### src/rtl/qoa_pkg.sv
// rtl/qoa_pkg.sv - shared opcodes, FSM encoding and constants for the QOA command sequencer
package qoa_pkg;

    localparam logic [7:0] OP_NOP = 8'h00;
    localparam logic [7:0] OP_LMS = 8'h01;
    localparam logic [7:0] OP_DEC = 8'h02;
    localparam logic [7:0] OP_CLR = 8'h03;

    // Top bit of every status byte, so the host can tell status from sample data framing
    localparam logic STATUS_MARKER = 1'b1;

    localparam int SAMPLE_W = 16;

    typedef enum logic [1:0] {
        ST_IDLE,
        ST_LMS,
        ST_SLICE,
        ST_START
    } qoa_state_e;

endpackage

### src/rtl/qoa_sample_fifo.sv
// rtl/qoa_sample_fifo.sv - synchronous sample FIFO between decoder and SPI TX scheduler
module qoa_sample_fifo
    import qoa_pkg::*;
#(
    parameter int DEPTH = 4,
    parameter int AW    = $clog2(DEPTH),
    parameter int CW    = $clog2(DEPTH) + 1
) (
    input  logic                clk_i,
    input  logic                rst_ni,
    input  logic                push_i,
    input  logic                pop_i,
    input  logic [SAMPLE_W-1:0] din_i,
    output logic [SAMPLE_W-1:0] dout_o,
    output logic                full_o,
    output logic                empty_o,
    output logic [CW-1:0]       count_o
);

    logic [SAMPLE_W-1:0] mem_q [DEPTH];
    logic [AW-1:0]       wptr_q, rptr_q;
    logic [CW-1:0]       count_q;
    logic                push_ok, pop_ok;

    assign full_o  = (count_q == CW'(DEPTH));
    assign empty_o = (count_q == '0);
    assign count_o = count_q;
    assign dout_o  = mem_q[rptr_q];

    // Requests against a full/empty FIFO are ignored rather than corrupting pointers
    assign push_ok = push_i && !full_o;
    assign pop_ok  = pop_i && !empty_o;

    // Storage array; unreset because contents are only read when count says valid
    always_ff @(posedge clk_i) begin
        if (push_ok) begin
            mem_q[wptr_q] <= din_i;
        end
    end

    // Pointers and occupancy; simultaneous push and pop leave the count unchanged
    always_ff @(posedge clk_i or negedge rst_ni) begin
        if (!rst_ni) begin
            wptr_q  <= '0;
            rptr_q  <= '0;
            count_q <= '0;
        end else begin
            if (push_ok) wptr_q <= wptr_q + AW'(1);
            if (pop_ok)  rptr_q <= rptr_q + AW'(1);
            if (push_ok && !pop_ok) begin
                count_q <= count_q + CW'(1);
            end else if (pop_ok && !push_ok) begin
                count_q <= count_q - CW'(1);
            end
        end
    end

endmodule

### src/rtl/qoa_cmd_sequencer.sv
// rtl/qoa_cmd_sequencer.sv - SPI byte command parser, decoder starter and sample TX scheduler
module qoa_cmd_sequencer
    import qoa_pkg::*;
#(
    parameter int FIFO_DEPTH  = 4,
    parameter int LMS_BYTES   = 16,
    parameter int SLICE_BYTES = 8
) (
    input  logic                clk_i,
    input  logic                rst_ni,
    input  logic                cs_active_i,
    input  logic                rx_valid_i,
    input  logic [7:0]          rx_byte_i,
    input  logic                tx_req_i,
    output logic [7:0]          tx_byte_o,
    output logic                lms_wr_en_o,
    output logic [3:0]          lms_wr_addr_o,
    output logic [7:0]          lms_wr_data_o,
    output logic [63:0]         slice_data_o,
    output logic                slice_start_o,
    input  logic                dec_busy_i,
    input  logic                sample_valid_i,
    input  logic [SAMPLE_W-1:0] sample_i,
    output logic                sample_hold_o,
    output logic                err_o
);

    localparam int CNT_W  = $clog2(LMS_BYTES + 1);
    localparam int FCNT_W = $clog2(FIFO_DEPTH) + 1;

    qoa_state_e          state_q, state_d;
    logic [CNT_W-1:0]    cnt_q, cnt_d;
    logic                err_q, err_d;
    logic                lms_wr_en_q, lms_wr_en_d;
    logic [3:0]          lms_wr_addr_q, lms_wr_addr_d;
    logic [7:0]          lms_wr_data_q, lms_wr_data_d;
    logic [63:0]         slice_data_q, slice_data_d;
    logic                slice_start_q, slice_start_d;
    logic                phase_q, phase_d;
    logic [7:0]          tx_byte_q, tx_byte_d;
    logic                cs_q;
    logic                cs_fall;

    logic                fifo_push, fifo_pop, fifo_full, fifo_empty;
    logic [SAMPLE_W-1:0] fifo_dout;
    logic [FCNT_W-1:0]   fifo_count;
    logic [3:0]          cnt_sat;

    assign cs_fall       = cs_q && !cs_active_i;
    assign fifo_push     = sample_valid_i && !fifo_full;
    // Second byte of the head has been taken: the sample is fully sent
    assign fifo_pop      = tx_req_i && !fifo_empty && phase_q;
    assign sample_hold_o = (fifo_count == FCNT_W'(FIFO_DEPTH));
    assign cnt_sat       = (cnt_q > CNT_W'(15)) ? 4'hF : cnt_q[3:0];

    qoa_sample_fifo #(
        .DEPTH (FIFO_DEPTH)
    ) u_fifo (
        .clk_i   (clk_i),
        .rst_ni  (rst_ni),
        .push_i  (fifo_push),
        .pop_i   (fifo_pop),
        .din_i   (sample_i),
        .dout_o  (fifo_dout),
        .full_o  (fifo_full),
        .empty_o (fifo_empty),
        .count_o (fifo_count)
    );

    // Command parser: opcode decode, LMS byte writes, slice assembly and decoder start
    always_comb begin
        state_d       = state_q;
        cnt_d         = cnt_q;
        err_d         = err_q;
        lms_wr_en_d   = 1'b0;
        lms_wr_addr_d = lms_wr_addr_q;
        lms_wr_data_d = lms_wr_data_q;
        slice_data_d  = slice_data_q;
        slice_start_d = 1'b0;
        if (cs_fall && (state_q == ST_LMS || state_q == ST_SLICE)) begin
            state_d = ST_IDLE;
            cnt_d   = '0;
        end else begin
            case (state_q)
                ST_IDLE: begin
                    if (rx_valid_i) begin
                        cnt_d = '0;
                        case (rx_byte_i)
                            OP_NOP:  ;
                            OP_LMS:  state_d = ST_LMS;
                            OP_DEC:  state_d = ST_SLICE;
                            OP_CLR:  err_d = 1'b0;
                            default: err_d = 1'b1;
                        endcase
                    end
                end
                ST_LMS: begin
                    if (rx_valid_i) begin
                        lms_wr_en_d   = 1'b1;
                        lms_wr_addr_d = cnt_q[3:0];
                        lms_wr_data_d = rx_byte_i;
                        if (cnt_q == CNT_W'(LMS_BYTES - 1)) begin
                            state_d = ST_IDLE;
                            cnt_d   = '0;
                        end else begin
                            cnt_d = cnt_q + CNT_W'(1);
                        end
                    end
                end
                ST_SLICE: begin
                    if (rx_valid_i) begin
                        slice_data_d = {slice_data_q[55:0], rx_byte_i};
                        if (cnt_q == CNT_W'(SLICE_BYTES - 1)) begin
                            state_d = ST_START;
                            cnt_d   = '0;
                        end else begin
                            cnt_d = cnt_q + CNT_W'(1);
                        end
                    end
                end
                ST_START: begin
                    if (!dec_busy_i) begin
                        slice_start_d = 1'b1;
                        state_d       = ST_IDLE;
                    end else if (rx_valid_i) begin
                        err_d = 1'b1;
                    end
                end
                default: state_d = ST_IDLE;
            endcase
            if (cs_fall) cnt_d = '0;
        end
    end

    // TX scheduler: byte phase within the head sample and next byte to present
    always_comb begin
        phase_d = phase_q;
        if (cs_fall || fifo_empty) begin
            phase_d = 1'b0;
        end else if (tx_req_i) begin
            phase_d = !phase_q;
        end
        if (!fifo_empty) begin
            tx_byte_d = phase_q ? fifo_dout[7:0] : fifo_dout[15:8];
        end else begin
            tx_byte_d = {STATUS_MARKER, dec_busy_i, err_q, (state_q != ST_IDLE), cnt_sat};
        end
    end

    // State and registered outputs
    always_ff @(posedge clk_i or negedge rst_ni) begin
        if (!rst_ni) begin
            state_q       <= ST_IDLE;
            cnt_q         <= '0;
            err_q         <= 1'b0;
            lms_wr_en_q   <= 1'b0;
            lms_wr_addr_q <= '0;
            lms_wr_data_q <= '0;
            slice_data_q  <= '0;
            slice_start_q <= 1'b0;
            phase_q       <= 1'b0;
            tx_byte_q     <= {STATUS_MARKER, 7'b0};
            cs_q          <= 1'b0;
        end else begin
            state_q       <= state_d;
            cnt_q         <= cnt_d;
            err_q         <= err_d;
            lms_wr_en_q   <= lms_wr_en_d;
            lms_wr_addr_q <= lms_wr_addr_d;
            lms_wr_data_q <= lms_wr_data_d;
            slice_data_q  <= slice_data_d;
            slice_start_q <= slice_start_d;
            phase_q       <= phase_d;
            tx_byte_q     <= tx_byte_d;
            cs_q          <= cs_active_i;
        end
    end

    assign tx_byte_o     = tx_byte_q;
    assign lms_wr_en_o   = lms_wr_en_q;
    assign lms_wr_addr_o = lms_wr_addr_q;
    assign lms_wr_data_o = lms_wr_data_q;
    assign slice_data_o  = slice_data_q;
    assign slice_start_o = slice_start_q;
    assign err_o         = err_q;

endmodule
### config.mk
export PLATFORM = asap7
export DESIGN_NAME = qoa_cmd_sequencer
export DESIGN_NICKNAME = d
export VERILOG_FILES = /design/src/rtl/qoa_pkg.sv /design/src/rtl/qoa_sample_fifo.sv /design/src/rtl/qoa_cmd_sequencer.sv
export SDC_FILE = /design/constraint.sdc
export NUM_CORES = 1
export LEC_CHECK = 0
export BUFFER_PORTS_ARGS = -buffer_cell BUFx2_ASAP7_75t_R
export CAP_MARGIN = 20
export CORE_ASPECT_RATIO = 1.2
export CORE_UTILIZATION = 36
export CORNER = BC
export CTS_BUF_LIST = BUFx8_ASAP7_75t_R
export DETAILED_ROUTE_END_ITERATION = 7
export GPL_ROUTABILITY_DRIVEN = 1
export SLEW_MARGIN = 40
export SYNTH_ARGS = -nofsm -noshare
export SYNTH_HDL_FRONTEND = slang
export SYNTH_SLANG_ARGS = --single-unit
### constraint.sdc
# times in ps, capacitances in fF
create_clock -name clk_i -period 240 [get_ports clk_i]
set_input_delay 72 -clock clk_i [delete_from_list [all_inputs] [get_ports clk_i]]
set_output_delay 72 -clock clk_i [all_outputs]
set_load 3 [all_outputs]
==> results_dict.tcl <==
set metrics [dict create \
    outcome "completed" \
    place_congestion 0.562 \
    rows 71 \
    path_clk_slew_ps 14 \
    cts_buffers 17 \
    dp_hpwl_um 1640 \
    endpoint_kind "output pin" \
    grt_max_degree 65 \
    switching_share 0.352 \
    vdd_drop_max_v 0.00782 \
    dieArea_um2 390 \
    seq_power_share 0.391 \
    clock_latency_ps 49 \
    wl_per_cell_um 1.93 \
    clockPowerShare 0.186 \
    rsz0062_at_grt "no" \
    vias 7574 \
    finalWorstSetupSlack_ps 14.6 \
    worst_pin_slew_ps 104 \
    drt-initial-drc-count 214 \
    skew_ps 4.69 \
    core_um2 310 \
    layout_worst_path_cycle_share 0.939 \
    period_needed_ps 225 \
    cap_violations 0 \
    track_usage 0.0726 \
    antenna_left 0 \
    grt_pass1_wl_um 3580 \
    area_delta_synth_final_pct 18.7 \
    slew_headroom 0.675 \
    cts_hold_buffers 0 \
    min_from "cs_active_i" \
    syn-mean-instance-area_um2 0.137 \
    switchingPower_mw 1.50 \
    routed_wl_um 2310 \
    async_flop_share 0.617 \
    worstPathRequired_ps 168 \
    mappedNetlistArea_um2 113 \
    netlist_top_cells_count "151 x AO21x1, 138 x INVx1, 103 x DFFASRHQNx1, 71 x NOR2x1, 69 x OA21x2" \
    ys_top_cells_by_area "DFFASRHQNx1 34%, DFFHQNx1 16%, AO21x1 12%" \
    intPower_mw 2.75 \
    final_hold_viol_count 0 \
    n_antenna_cell 0 \
    ys_warn_count 1 \
    crit_arrival_ps 153 \
    cts_tree "built" \
    die_h_um 21.4 \
    power_leakage_nw 74.9 \
    drtPass1Iterations 4 \
    io_buffers 118 \
    root_buffer "BUFx8" \
    vias_per_cell 6.32 \
    yosysTopAreaCellShare 0.345 \
    pwr-share-comb 0.423 \
    crit_fanout 5 \
    post-cts-setup-buffers 0 \
    setup.worst_path.start_class "register" \
    htree_levels 4 \
    grt_pass1_vias 6790 \
    die_w_um 18.2 \
    final_nets 1074 \
    whs_ps 23.9 \
    fmax_ghz 4.44 \
    ioPinCount 119 \
    finalSetupTns_ps 0 \
    ys_seq_elements 167 \
    drcViolationCount 0 \
    drive_gt1_frac 0.301 \
    p_per_area_mw_per_mm2 31600 \
    hp-class "in2reg" \
    yosysTopAreaCell "DFFASRHQNx1" \
    yosysSeqAreaShare 0.510 \
    overflow 0 \
    ys.flop_type "DFFASRHQNx1" \
    slew_viol_final 0 \
    critPathLaunch "u_fifo.count_o[1]$_DFFE_PN0P_" \
    synth_most_common_cell "AO21x1" \
    synth.distinct_cells 33 \
    setup_violations 0 \
    r2r_start "state_q[1]$_DFFE_PN0P_" \
    crit_type "reg2out" \
    pre_cts_slack_ps 23.1 \
    synthCells 828 \
    clockBufferDepth 2 \
    initial_core_util 0.366 \
    ctsResizeCount 0 \
    clock-sinks 167 \
]
[power groups by stage]
stage	clock [mW]	sequential (mW)	combinational [mW]
final	0.789	1.66	1.79
after global placement	0	1.69	1.79
after global routing	0.830	1.68	1.89
after floorplan	0	1.66	1.54
after CTS	0.801	1.66	1.81
after detailed placement	0	1.69	1.80
[layout make-up]
cell class	instances	area [um2]
tie	103	4.51
inverter	138	6.04
sequential	167	57.7
fill	1629	175
multi-input combinational	468	44.9
clock inverter	14	1.81
timing repair buffer	148	12.2
clock buffer	18	3.15
tap	142	4.14
[registers in the layout (all words and copies together), names as in the netlist]
register	flops
cnt_q	5
cs_q	1
err_o	1
lms_wr_addr_o	4
lms_wr_data_o	8
lms_wr_en_o	1
phase_q	1
slice_data_o	64
slice_start_o	1
state_q	2
tx_byte_o	8
u_fifo.count_o	3
u_fifo.mem_q	64
u_fifo.rptr_q	2
u_fifo.wptr_q	2
[per-stage QoR]
stage	utilization	total power, mW	cell area (um2)	instances
after detailed placement	0.418	3.49	129	1166
after global routing	0.434	4.40	134	1198
after CTS	0.434	4.27	134	1198
final	0.434	4.24	134	1198
after global placement	0.418	3.48	129	1166
after floorplan	-	3.20	118	930
[worst paths after layout]
kind / depth (start not counted) / slack, ps / to
max: 3 / 15 / sample_hold_o
min: 1 / 24 / cs_q$_DFF_PN0_
max reg2reg: 5 / 19 / slice_data_o[14]$_DFFE_PN0P_
min reg2reg: 2 / 47 / slice_data_o[46]$_DFFE_PN0P_
max in group asynchronous: 2 / 152 / tx_byte_o[7]$_DFF_PN1_
min in group asynchronous: 1 / 32 / cnt_q[3]$_DFFE_PN0P_
[cell usage in the layout, fill, tap and decap left out, drive strengths merged, types with 26 or more instances in the layout]
| cell | Yosys | routed |
|---|---|---|
| AND3 | 26 | 26 |
| AO21 | 151 | 151 |
| BUF | 54 | 166 |
| DFFASRHQN | 103 | 103 |
| DFFHQN | 64 | 64 |
| INV | 138 | 149 |
| NAND2 | 48 | 48 |
| NOR2 | 71 | 71 |
| OA21 | 69 | 69 |
| OA211 | 35 | 35 |
| TIEHI | 1 | 103 |
[worst max-delay path: stages (launching register included)]
cell and delay, ps:
DFFASRHQNx1 55, NAND2x1 21, NOR2x1 9, BUFx2 19
[layer usage]
| metal | vias up | global-route usage | routed length, um |
|---|---|---|---|
| M1 | 3002 | - | - |
| M2 | 4163 | 0.165 | 901 |
| M3 | 341 | 0.149 | 1160 |
| M4 | 68 | 0.0224 | 188 |
| M5 | 0 | 0.0174 | 54 |
| M6 | 0 | 0 | 0 |
| M7 | - | 0 | 0 |
[cell families after synthesis]
kind of cell / share of synthesized area
XOR/XNOR: 0.0156
flip-flops: 0.510
other: 0.000386
buffers and inverters: 0.0931
AND/OR/NAND/NOR: 0.149
AO/OA/AOI/OAI: 0.232
(Power assumes the default switching activity.)
